Note: the PDK is modified. The flow below ran on ASAP7 with modified .lib files, in which the cells' delays, pin capacitances and power were randomly rescaled. The results are therefore not those of the original ASAP7. The other PDK files (.lef, .gds, wire RC) are unchanged.

==> src/rtl/mux_sched_pkg.sv <==
// Shared definitions for the round-robin mux scheduler: channel count,
// select width, FSM state type and one-hot helper.
package mux_sched_pkg;

    localparam int CH_N  = 4;
    localparam int SEL_W = 2;

    typedef enum logic {
        IDLE  = 1'b0,
        GRANT = 1'b1
    } sched_state_t;

    function automatic logic [CH_N-1:0] onehot(input logic [SEL_W-1:0] idx);
        logic [CH_N-1:0] v;
        v      = '0;
        v[idx] = 1'b1;
        return v;
    endfunction

endpackage

==> src/rtl/rr_pick4.sv <==
// Rotating-priority picker: first set req bit scanning ptr+1 .. ptr+4 (mod 4),
// so the channel at ptr itself is considered last.
module rr_pick4
    import mux_sched_pkg::*;
(
    input  logic [CH_N-1:0]  req,
    input  logic [SEL_W-1:0] ptr,
    output logic             found,
    output logic [SEL_W-1:0] idx
);

    always_comb begin
        found = 1'b0;
        idx   = ptr;
        for (int i = 1; i <= CH_N; i++) begin
            if (!found && req[ptr + SEL_W'(i)]) begin
                found = 1'b1;
                idx   = ptr + SEL_W'(i);
            end
        end
    end

endmodule

==> src/rtl/mux_rr_sched.sv <==
// Round-robin scheduler sharing one 4:1 mux among four requesters, with a
// burst cap on how long a single owner keeps the channel.
//
//   state | meaning
//   IDLE  | no grant held; arbitrate as soon as any req is set
//   GRANT | owner in owner_ptr holds the channel; cnt counts burst cycles
module mux_rr_sched
    import mux_sched_pkg::*;
#(
    parameter int BURST_LEN = 4,
    parameter int CNT_W     = 3
) (
    input  logic             clk,
    input  logic             rst,
    input  logic [CH_N-1:0]  req,
    output logic [SEL_W-1:0] sel,
    output logic [CH_N-1:0]  gnt,
    output logic             active,
    output logic [SEL_W-1:0] owner_ptr
);

    localparam logic [CNT_W-1:0] CNT_LAST = CNT_W'(BURST_LEN - 1);

    sched_state_t     state, state_nxt;
    logic [CNT_W-1:0] cnt, cnt_nxt;
    logic [SEL_W-1:0] sel_nxt, ptr_nxt;
    logic [CH_N-1:0]  gnt_nxt;
    logic             pick_found;
    logic [SEL_W-1:0] pick_idx;
    logic             load;

    // owner_ptr doubles as the scan origin: in GRANT it is the current owner.
    rr_pick4 u_pick (
        .req   (req),
        .ptr   (owner_ptr),
        .found (pick_found),
        .idx   (pick_idx)
    );

    always_comb begin
        state_nxt = state;
        cnt_nxt   = cnt;
        sel_nxt   = sel;
        gnt_nxt   = gnt;
        ptr_nxt   = owner_ptr;
        load      = 1'b0;

        case (state)
            IDLE: begin
                if (pick_found) load = 1'b1;
            end
            GRANT: begin
                if (!req[owner_ptr] || cnt == CNT_LAST) begin
                    if (pick_found) begin
                        load = 1'b1;
                    end else begin
                        state_nxt = IDLE;
                        gnt_nxt   = '0;
                        cnt_nxt   = '0;
                    end
                end else begin
                    cnt_nxt = cnt + 1'b1;
                end
            end
            default: begin
                state_nxt = IDLE;
                gnt_nxt   = '0;
                cnt_nxt   = '0;
            end
        endcase

        // Handover loads the new owner directly, no idle cycle in between.
        if (load) begin
            state_nxt = GRANT;
            gnt_nxt   = onehot(pick_idx);
            sel_nxt   = pick_idx;
            ptr_nxt   = pick_idx;
            cnt_nxt   = '0;
        end
    end

    always_ff @(posedge clk) begin
        if (rst) begin
            state     <= IDLE;
            cnt       <= '0;
            sel       <= '0;
            gnt       <= '0;
            owner_ptr <= SEL_W'(CH_N - 1);
        end else begin
            state     <= state_nxt;
            cnt       <= cnt_nxt;
            sel       <= sel_nxt;
            gnt       <= gnt_nxt;
            owner_ptr <= ptr_nxt;
        end
    end

    assign active = |gnt;

endmodule

==> config.mk <==
export PLATFORM = asap7
export DESIGN_NAME = mux_rr_sched
export DESIGN_NICKNAME = d
export VERILOG_FILES = /design/src/rtl/mux_sched_pkg.sv /design/src/rtl/rr_pick4.sv /design/src/rtl/mux_rr_sched.sv
export SDC_FILE = /design/constraint.sdc
export NUM_CORES = 1
export LEC_CHECK = 0
export ABC_AREA = 1
export BC_NLDM_LIB_FILES = /design/modified/asap7sc7p5t_AO_RVT_FF_nldm_211120.lib /design/modified/asap7sc7p5t_INVBUF_RVT_FF_nldm_220122.lib /design/modified/asap7sc7p5t_OA_RVT_FF_nldm_211120.lib /design/modified/asap7sc7p5t_SIMPLE_RVT_FF_nldm_211120.lib /design/modified/asap7sc7p5t_SEQ_RVT_FF_nldm_220123.lib
export BUFFER_PORTS_ARGS = -buffer_cell BUFx4_ASAP7_75t_R
export CAP_MARGIN = 25
export CORE_MARGIN = 0.5
export CORE_UTILIZATION = 58
export CORNER = BC
export DETAILED_ROUTE_END_ITERATION = 8
export GPL_ROUTABILITY_DRIVEN = 0
export PLACE_DENSITY = 0.83
export SYNTH_ARGS = -nofsm -noshare
export SYNTH_HDL_FRONTEND = slang
export SYNTH_HIERARCHICAL = 1
export SYNTH_MINIMUM_KEEP_SIZE = 0
export SYNTH_SLANG_ARGS = --single-unit
export TNS_END_PERCENT = 100
==> constraint.sdc <==
# times in ps, capacitances in fF
create_clock -name clk -period 290 [get_ports clk]
set_clock_uncertainty 10 [all_clocks]
set_input_delay 0 -clock clk [delete_from_list [all_inputs] [get_ports clk]]
set_output_delay 0 -clock clk [all_outputs]
set_load 1 [all_outputs]
==> asap7_excerpts/config.mk <==
# Excerpt of asap7/config.mk
# The design's config.mk overrides what is set with ?=.
export DONT_USE_CELLS          = *x1p*_ASAP7* *xp*_ASAP7*
export DONT_USE_CELLS          += SDF* ICG*
export MIN_ROUTING_LAYER       ?= M2
export MIN_CLK_ROUTING_LAYER   ?= M4
export MAX_ROUTING_LAYER       ?= M7
==> asap7_excerpts/tech.lef <==
# Excerpt of asap7/lef/asap7_tech_1x_201209.lef
LAYER M1
  TYPE ROUTING ;
  DIRECTION VERTICAL ;
  PITCH 0.036 ;
  WIDTH 0.018 ;
END M1
LAYER M2
  TYPE ROUTING ;
  DIRECTION HORIZONTAL ;
  WIDTH 0.018 ;
  PITCH 0.045 0.036 ;
END M2
LAYER M3
  TYPE ROUTING ;
  DIRECTION VERTICAL ;
  PITCH 0.036 ;
  WIDTH 0.018 ;
END M3
LAYER M4
  TYPE ROUTING ;
  DIRECTION HORIZONTAL ;
  PITCH 0.048 ;
  WIDTH 0.024 ;
END M4
LAYER M5
  TYPE ROUTING ;
  DIRECTION VERTICAL ;
  PITCH 0.048 ;
  WIDTH 0.024 ;
END M5
LAYER M6
  TYPE ROUTING ;
  DIRECTION HORIZONTAL ;
  PITCH 0.064 ;
  WIDTH 0.032 ;
END M6
LAYER M7
  TYPE ROUTING ;
  DIRECTION VERTICAL ;
  PITCH 0.064 ;
  WIDTH 0.032 ;
  TYPE ROUTING ;
  DIRECTION VERTICAL ;
END M7
# Excerpt of asap7/lef/asap7sc7p5t_28_R_1x_220121a.lef
SITE asap7sc7p5t
  CLASS CORE ;
  SIZE 0.054 BY 0.270 ;
END asap7sc7p5t
==> asap7_excerpts/setRC.tcl <==
# Excerpt of asap7/setRC.tcl
# kohm/um and fF/um, for estimates until the routed wires are extracted.
set_layer_rc -layer M2 -resistance 4.62311E-02 -capacitance 1.84542E-01
set_layer_rc -layer M3 -resistance 3.63251E-02 -capacitance 1.53955E-01
set_layer_rc -layer M4 -resistance 2.03083E-02 -capacitance 1.89434E-01
set_layer_rc -layer M5 -resistance 1.93005E-02 -capacitance 1.71593E-01
set_layer_rc -layer M6 -resistance 1.18619E-02 -capacitance 1.76146E-01
set_layer_rc -layer M7 -resistance 1.25311E-02 -capacitance 1.47030E-01
set_wire_rc -signal -resistance 3.23151E-02 -capacitance 1.73323E-01
set_wire_rc -clock -resistance 5.13971E-02 -capacitance 1.44549E-01
==> asap7_excerpts/modified/cells.lib <==
/* modified .lib: these are not the original PDK's values */
/* Excerpt of the modified library that the flow read. Cells: for some kinds of gate, the type with
   the most total area after synthesis. Some cells of the worst setup path after synthesis are
   included. Some of that path's arcs have their delay table, with only the index points near the
   path's slews and loads. Further tables are examples, with their first few index points only.
   Units and nominal conditions, the same in each file, are given once. Everything else is left out.
   */
/* /design/modified/asap7sc7p5t_AO_RVT_FF_nldm_211120.lib (modified) */
library (asap7sc7p5t_AO_RVT_FF_nldm_211120) {
  delay_model : table_lookup;
  capacitive_load_unit (1,ff);
  leakage_power_unit : "1pW";
  time_unit : "1ps";
  voltage_unit : "1V";
  nom_voltage : 0.77;
  lu_table_template (delay_template_7x7_x1) {
    variable_1 : input_net_transition;
    variable_2 : total_output_net_capacitance;
  }
  power_lut_template (power_template_7x7_x1) {
    variable_1 : input_transition_time;
    variable_2 : total_output_net_capacitance;
  }
  cell (AOI21x1_ASAP7_75t_R) {
    area : 0.11664;
    leakage_power () {
      value : 100.183;
    }
    pin (Y) {
      direction : output;
      function : "(!A1 * !B) + (!A2 * !B)";
      timing () {
        related_pin : "A2";
        timing_sense : negative_unate;
        timing_type : combinational;
        cell_rise (delay_template_7x7_x1) {
          index_1 ("5, 10");
          index_2 ("0.36, 0.72");
          values ( \
            "5.62618, 6.43956", \
            "6.60072, 7.45914" \
          );
        }
      }
      internal_power () {
        related_pin : "B";
        when : "(!A1 * !A2)";
        rise_power (power_template_7x7_x1) {
          index_1 ("5, 10");
          index_2 ("0.36, 0.72, 1.44");
          values ( \
            "0.383264, 0.388907, 0.394771", \
            "0.376814, 0.379945, 0.385467" \
          );
        }
      }
    }
    pin (A1) {
      direction : input;
      capacitance : 1.02903;
    }
    pin (A2) {
      direction : input;
      capacitance : 0.904509;
    }
    pin (B) {
      direction : input;
      capacitance : 1.03054;
    }
  }
}
/* /design/modified/asap7sc7p5t_INVBUF_RVT_FF_nldm_220122.lib (modified) */
library (asap7sc7p5t_INVBUF_RVT_FF_nldm_211120) {
  lu_table_template (delay_template_7x7_x1) {
    variable_1 : input_net_transition;
    variable_2 : total_output_net_capacitance;
  }
  cell (BUFx12f_ASAP7_75t_R) {
    area : 0.26244;
    leakage_power () {
      value : 944.567;
    }
    pin (Y) {
      direction : output;
      function : "A";
      timing () {
        related_pin : "A";
        timing_sense : positive_unate;
        timing_type : combinational;
        cell_rise (delay_template_7x7_x1) {
          index_1 ("10, 20");
          index_2 ("11.52, 23.04");
          values ( \
            "19.0832, 23.1305", \
            "22.2453, 26.3097" \
          );
        }
      }
    }
    pin (A) {
      direction : input;
      capacitance : 2.41963;
    }
  }
  cell (INVx1_ASAP7_75t_R) {
    area : 0.04374;
    leakage_power () {
      value : 66.8632;
    }
    pin (Y) {
      direction : output;
      function : "!A";
    }
    pin (A) {
      direction : input;
      capacitance : 0.711065;
    }
  }
  cell (INVx5_ASAP7_75t_R) {
    area : 0.10206;
    pin (Y) {
      direction : output;
      function : "!A";
      timing () {
        related_pin : "A";
        timing_sense : negative_unate;
        timing_type : combinational;
        cell_rise (delay_template_7x7_x1) {
          index_1 ("20, 40");
          index_2 ("5.76, 11.52, 23.04");
          values ( \
            "12.2431, 16.9553, 24.4778", \
            "16.1877, 22.5767, 32.1692" \
          );
        }
      }
    }
    pin (A) {
      direction : input;
      capacitance : 3.35756;
    }
  }
}
/* /design/modified/asap7sc7p5t_OA_RVT_FF_nldm_211120.lib (modified) */
library (asap7sc7p5t_OA_RVT_FF_nldm_211120) {
  lu_table_template (delay_template_7x7_x1) {
    variable_1 : input_net_transition;
    variable_2 : total_output_net_capacitance;
  }
  cell (OAI21x1_ASAP7_75t_R) {
    area : 0.11664;
    leakage_power () {
      value : 117.215;
    }
    pin (Y) {
      direction : output;
      function : "(!A1 * !A2) + (!B)";
      timing () {
        related_pin : "A1";
        timing_sense : negative_unate;
        timing_type : combinational;
        cell_rise (delay_template_7x7_x1) {
          index_1 ("5, 10");
          index_2 ("0.72, 1.44");
          values ( \
            "8.08155, 10.1124", \
            "9.67729, 11.6763" \
          );
        }
      }
    }
    pin (A1) {
      direction : input;
      capacitance : 1.22682;
    }
    pin (A2) {
      direction : input;
      capacitance : 1.06813;
    }
    pin (B) {
      direction : input;
      capacitance : 1.3651;
    }
  }
}
/* /design/modified/asap7sc7p5t_SIMPLE_RVT_FF_nldm_211120.lib (modified) */
library (asap7sc7p5t_SIMPLE_RVT_FF_nldm_250407) {
  lu_table_template (delay_template_7x7) {
    variable_1 : input_net_transition;
    variable_2 : total_output_net_capacitance;
  }
  power_lut_template (power_template_7x7) {
    variable_1 : input_transition_time;
    variable_2 : total_output_net_capacitance;
  }
  cell (AND2x2_ASAP7_75t_R) {
    area : 0.08748;
    cell_leakage_power : 185.521;
    leakage_power () {
      value : 185.521;
    }
    pin (Y) {
      direction : output;
      function : "(A * B)";
      timing () {
        related_pin : "A";
        timing_sense : positive_unate;
        timing_type : combinational;
        cell_rise (delay_template_7x7) {
          index_1 ("5, 10");
          index_2 ("1.44, 2.88");
          values ( \
            "16.2724, 19.0587", \
            "17.3585, 20.1422" \
          );
        }
      }
    }
    pin (A) {
      direction : input;
      capacitance : 0.429801;
    }
    pin (B) {
      direction : input;
      capacitance : 0.438528;
    }
  }
  cell (NAND2x1_ASAP7_75t_R) {
    area : 0.08748;
    cell_leakage_power : 174.524;
    leakage_power () {
      value : 174.524;
    }
    pin (Y) {
      direction : output;
      function : "(!A) + (!B)";
      timing () {
        related_pin : "B";
        timing_sense : negative_unate;
        timing_type : combinational;
        cell_rise (delay_template_7x7) {
          index_1 ("10, 20");
          index_2 ("1.44, 2.88");
          values ( \
            "7.83395, 10.9733", \
            "10.1436, 13.6392" \
          );
        }
      }
      internal_power () {
        related_pin : "B";
        rise_power (power_template_7x7) {
          index_1 ("5, 10, 20");
          index_2 ("0.72, 1.44, 2.88");
          values ( \
            "0.277121, 0.302983, 0.326646", \
            "0.252751, 0.275189, 0.301287", \
            "0.244135, 0.257559, 0.275567" \
          );
        }
      }
    }
    pin (A) {
      direction : input;
      capacitance : 0.787655;
    }
    pin (B) {
      direction : input;
      capacitance : 0.788801;
    }
  }
  cell (NOR2x1_ASAP7_75t_R) {
    area : 0.08748;
    cell_leakage_power : 57.7999;
    leakage_power () {
      value : 57.7999;
    }
    pin (Y) {
      direction : output;
      function : "(!A * !B)";
      timing () {
        related_pin : "A";
        timing_sense : negative_unate;
        timing_type : combinational;
        cell_rise (delay_template_7x7) {
          index_1 ("5, 10, 20");
          index_2 ("0.72, 1.44, 2.88");
          values ( \
            "7.96274, 10.1797, 14.5158", \
            "9.39302, 11.6807, 16.0385", \
            "11.2357, 13.9633, 18.8055" \
          );
        }
      }
    }
    pin (A) {
      direction : input;
      capacitance : 0.947813;
    }
    pin (B) {
      direction : input;
      capacitance : 0.960645;
    }
  }
  cell (OR4x1_ASAP7_75t_R) {
    area : 0.10206;
    cell_leakage_power : 167.994;
    leakage_power () {
      value : 167.994;
    }
    pin (Y) {
      direction : output;
      function : "(A) + (B) + (C) + (D)";
      timing () {
        related_pin : "D";
        timing_sense : positive_unate;
        timing_type : combinational;
        cell_fall (delay_template_7x7) {
          index_1 ("5, 10, 20");
          index_2 ("1.44, 2.88, 5.76, 11.52");
          values ( \
            "37.4287, 43.642, 54.1011, 72.7368", \
            "38.4754, 44.682, 55.1402, 73.7751", \
            "40.474, 46.6803, 57.1196, 75.7753" \
          );
        }
      }
    }
    pin (A) {
      direction : input;
      capacitance : 0.46642;
    }
    pin (B) {
      direction : input;
      capacitance : 0.435688;
    }
    pin (C) {
      direction : input;
      capacitance : 0.434757;
    }
    pin (D) {
      direction : input;
      capacitance : 0.447615;
    }
  }
  cell (XOR2x1_ASAP7_75t_R) {
    area : 0.17496;
    cell_leakage_power : 208.765;
    leakage_power () {
      value : 208.765;
    }
    pin (Y) {
      direction : output;
      function : "(A * !B) + (!A * B)";
      timing () {
        related_pin : "A";
        timing_sense : non_unate;
        timing_type : combinational;
        cell_rise (delay_template_7x7) {
          index_1 ("5, 10, 20");
          index_2 ("0.72, 1.44");
          values ( \
            "8.31887, 10.3379", \
            "9.47759, 11.5058", \
            "11.2688, 13.6131" \
          );
        }
      }
    }
    pin (A) {
      direction : input;
      capacitance : 1.53041;
    }
    pin (B) {
      direction : input;
      capacitance : 1.52723;
    }
  }
}
/* /design/modified/asap7sc7p5t_SEQ_RVT_FF_nldm_220123.lib (modified) */
library (asap7sc7p5t_SEQ_RVT_FF_nldm_220123) {
  lu_table_template (delay_template_7x7) {
    variable_1 : input_net_transition;
    variable_2 : total_output_net_capacitance;
  }
  power_lut_template (passive_power_template_7x1) {
    variable_1 : input_transition_time;
  }
  cell (DFFHQNx1_ASAP7_75t_R) {
    area : 0.2916;
    leakage_power () {
      value : 176.317;
    }
    pin (QN) {
      direction : output;
      function : "IQN";
      timing () {
        related_pin : "CLK";
        timing_sense : non_unate;
        timing_type : rising_edge;
        cell_fall (delay_template_7x7) {
          index_1 ("5, 10, 20");
          index_2 ("5.76, 11.52");
          values ( \
            "38.8276, 50.2064", \
            "40.0046, 51.372", \
            "42.0934, 53.4842" \
          );
        }
      }
    }
    pin (CLK) {
      direction : input;
      capacitance : 0.454149;
      internal_power () {
        when : "(!D * !QN)";
        fall_power (passive_power_template_7x1) {
          index_1 ("5, 10");
          values ( \
            "0.656944, 0.651641" \
          );
        }
      }
    }
    pin (D) {
      direction : input;
      capacitance : 0.540574;
    }
    ff (IQN,IQNN) {
      clocked_on : "CLK";
      next_state : "!D";
    }
  }
}
(results with the modified .lib)
; ---- Cells and area after synthesis, for the excerpt's cell types
[synth_cell_usage]
columns = cell_type, n, area_um2
row1 = NAND2x1, 43, 3.762
row2 = DFFHQNx1, 12, 3.499
row3 = AOI21x1, 20, 2.333
row4 = INVx1, 21, 0.919
row5 = BUFx12f, 1, 0.262
row6 = NOR2x1, 3, 0.262
row7 = OR4x1, 2, 0.204
row8 = AND2x2, 2, 0.175
row9 = XOR2x1, 1, 0.175
row10 = OAI21x1, 1, 0.117
row11 = INVx5, 1, 0.102
row12 = types not in the excerpt (8), 38, 5.613
row13 = all cells, 145, 17.423

; ---- Worst setup path after synthesis, arc by arc
; No wires, ideal clock.
[synth_path_start]
path_kind = reg-to-reg
launch_clock_arrival_ps = 0.0
[synth_arcs]
columns = cell_type, arc, edges, in_slew_ps, fanout, load_fF, cell_delay_ps, t_out_ps
row1 = DFFHQNx1, CLK -> QN, rise -> fall, 0.0, 4, 6.17, 38.5, 38.5
row2 = INVx5, A -> Y, fall -> rise, 30.9, 6, 7.40, 16.0, 54.5
row3 = BUFx12f, A -> Y, rise -> rise, 19.6, 10, 13.27, 22.7, 77.2
row4 = INVx8, A -> Y, rise -> fall, 14.7, 7, 8.00, 9.0, 86.2
row5 = NAND2x1, B -> Y, fall -> rise, 10.7, 2, 1.82, 8.8, 95.1
row6 = NAND2x1, B -> Y, rise -> fall, 12.1, 2, 0.87, 5.4, 100.5
row7 = OR4x1, D -> Y, fall -> fall, 6.7, 3, 2.99, 44.4, 144.9
row8 = INVx1, A -> Y, fall -> rise, 28.0, 3, 2.83, 21.3, 166.2
row9 = NAND2x1, B -> Y, rise -> fall, 27.3, 4, 3.57, 13.3, 179.4
row10 = NAND2x1, A -> Y, fall -> rise, 18.0, 3, 2.36, 13.1, 192.6
row11 = NAND2x1, B -> Y, rise -> fall, 16.6, 1, 0.90, 6.0, 198.6
row12 = AOI21x1, A2 -> Y, fall -> rise, 7.6, 1, 0.54, 6.6, 205.2
[synth_path_end]
arrival_ps = 205.2
required_ps = 268.3
path_slack_ps = 63.1

(results with the modified .lib)
==> results.cfg <==
[die]
start_util_pct = 59.7
pin_count = 15
fp.coreArea_um2 = 29.2
die_h_um = 6.48
dieArea_um2 = 42.0
die_w_um = 6.48
row_count = 20

[placement]
dp.final_hpwl_um = 212
post-place-ws_ps = 52.7
placed_cell_area_um2 = 19.7
port_buffers = 14

[setup_path]
critPathLaunchType = register
crit_type = reg2reg
cp.depth = 14
regToRegStartpoint = owner_ptr[1]
slowest_stage = DFFHQNx1
path_cells = INVx1 -> INVx1 -> NAND2x1 -> NAND2x2 -> NAND2x2 -> NAND2x2 -> INVx4 -> NAND2x1 -> NAND2x1 -> AOI21x1 -> INVx1 -> AND2x2 -> NAND2x1 -> AOI21x1
ff2ff_setup_slack_ps = 55
crit_family = buffers and inverters
worst-path-buf-inv = 4
r2r_end = gnt[1]
crit_required_ps = 311
crit_top_cell = NAND2x1
critPathCaptureType = register
r2r_cells = 14
cp_max_fo = 7
crit_start = owner_ptr[1]
slowest_delay_ps = 42
cp-endpoint = gnt[1]
cp.arrival_ps = 256

[yosys]
netlist_area_um2 = 17.4
synth_compound_area_share_pct = 15.6
yosysWarningCount = 33
synth_comb_area_leader = simple AND/OR/NAND/NOR gates
synth_xor_area_share_pct = 1.92
synth.avg_cell_area_um2 = 0.120
synth_cell_types = 19
synth_nets = 151
synth_cells = 145
yosys.area_share.adder_pct = 0
yosysSeqAreaShare_pct = 20.1
yosys.area_share.simple_pct = 53.2
synth_seq_cells = 12

[sta]
rsz0062_at_grt = false
setup_tns_ps = 0
worst_slack_ps = 54.6
max_freq_ghz = 4.25
finalSetupViolations = 0
holdWs_ps = 5.54
timing.final.crit_share_pct = 81.2
timing.final.max_slew_violations = 0
finalHoldViolCount = 0
maxSlewHeadroom_pct = 83.6
worstMarginPinSlew_ps = 52.3
min_period_ps = 235

[clock_network]
path_clk_slew_ps = 18
cts_tree = done
numCtsBuffers = 3
postCtsResizedCells = 0
clock_path_buffers = 2
clk-insertion-delay-late_ps = 36
root_buffer = BUFx2
cts_htree_levels = 1
clock-sinks = 12

[detailed_routing]
drcViolationCount = 0
ant_nets = 0
totalWireLength_um = 248
drtIter0Drc = 15
via_per_inst = 5.42
drt_first_pass_iters = 2
wl_per_cell_um = 1.22
vias = 1101

[cells_and_area]
fin_nets = 171
area_growth_pct = 15.4
final_area_um2 = 20.1
fillers = 160
utilization_pct = 69.0
drive_gt1_share_pct = 27.0
diodes = 0

[flow_run]
drv_cap = 0

[global_route]
grtUsageTotal_pct = 7.86
grt_pass1_vias = 1095
grt_pass1_wl_um = 430
globalRouteOverflowTotal = 0
grt_max_degree = 16

[power_and_ir_drop]
leakage_nw = 26.1
ir_drop_uv = 13700
powerDensity_mw_per_mm2 = 26900

[run_status]
status = complete, no violations

[worst_hold_path]
hold_path_class = in2reg
[state kept, by name, indices dropped and copies added (netlist names)]
register and cells:
gnt 4, sel 2, cnt 3, owner_ptr 2, state 1
[metal layers]
layer	track usage [%]	wire [um]
M2	15.9	93
M3	18.2	140
M4	2.01	10
M5	1.75	4
M6	0	0
M7	0	0
[cell usage in the layout, fill, tap and decap left out, drive strengths merged]
cell type,n
AND2,2
AO21,1
AOI21,20
AOI211,1
BUF,20
DFFHQN,12
INV,24
NAND2,61
NAND3,14
NOR2,3
OAI21,1
OR4,2
XNOR2,1
XOR2,1
[cells in the mapped netlist]
| cell | instances | area share, % |
|---|---|---|
| AND2x2 | 2 | 1.0 |
| AO21x1 | 1 | 0.50 |
| AOI211x1 | 1 | 1.0 |
| AOI21x1 | 20 | 13 |
| BUFx12f | 1 | 1.5 |
| BUFx3 | 1 | 0.50 |
| DFFHQNx1 | 12 | 20 |
| INVx1 | 21 | 5.3 |
| INVx4 | 1 | 0.50 |
| INVx5 | 1 | 0.59 |
| INVx8 | 1 | 0.84 |
| NAND2x1 | 43 | 22 |
| NAND2x2 | 18 | 15 |
| NAND3x1 | 14 | 13 |
| NOR2x1 | 3 | 1.5 |
| OAI21x1 | 1 | 0.67 |
| OR4x1 | 2 | 1.2 |
| XNOR2x2 | 1 | 0.92 |
| XOR2x1 | 1 | 1.0 |
[cells by family after synthesis]
kind of cell           count (synthesis)
AND/OR/NAND/NOR                       82
buffers and inverters                 26
AO/OA/AOI/OAI                         23
flip-flops                            12
XOR/XNOR                               2
[what timing repair did]
action | in CTS | in global routing
hold endpoints to repair | 11 | 1
setup buffers | 0 | 0
endpoints found under the setup margin | 0 | 0
hold buffers | 2 | 1
[worst reg2reg max path: cells and delay by family, from the launching register on]
kind | cells | stage delay [ps]
flip-flops | 1 | 42
AND/OR/NAND/NOR | 8 | 75
buffers and inverters | 4 | 86
AO/OA/AOI/OAI | 2 | 18
[area by class of cell]
type / count / area [um^2] / area share, %
tap: 40 / 1.17 / 5.80
multi-input combinational: 107 / 12.3 / 61.3
inverter: 24 / 1.25 / 6.24
timing repair buffer: 17 / 1.65 / 8.19
clock buffer: 3 / 0.219 / 1.09
sequential: 12 / 3.50 / 17.4
[worst min-delay path by stage]
stage                     startpoint      endpoint  cells after the start
final                         req[1]        cnt[0]                      7
after detailed placement         rst        gnt[3]                      2
after floorplan                  rst        gnt[0]                      2
after global routing          req[1]        gnt[1]                      7
after global placement           rst        gnt[0]                      2
after CTS                        rst  owner_ptr[1]                      4
[power by group]
part | leakage [nW] | internal, mW | total, mW | switching (mW)
combinational | 23.6 | 0.181 | 0.406 | 0.225
clock | 0.236 | 0.0200 | 0.0378 | 0.0178
sequential | 2.22 | 0.0838 | 0.0972 | 0.0134
total | 26.1 | 0.285 | 0.541 | 0.256
[per-stage QoR]
stage / cells / power, mW
2_1_floorplan: 145 / 0.450
3_3_place_gp: 197 / 0.503
3_5_place_dp: 197 / 0.507
4_1_cts: 202 / 0.544
5_1_grt: 203 / 0.563
6_report: 203 / 0.541
(Power assumes the default switching activity.)
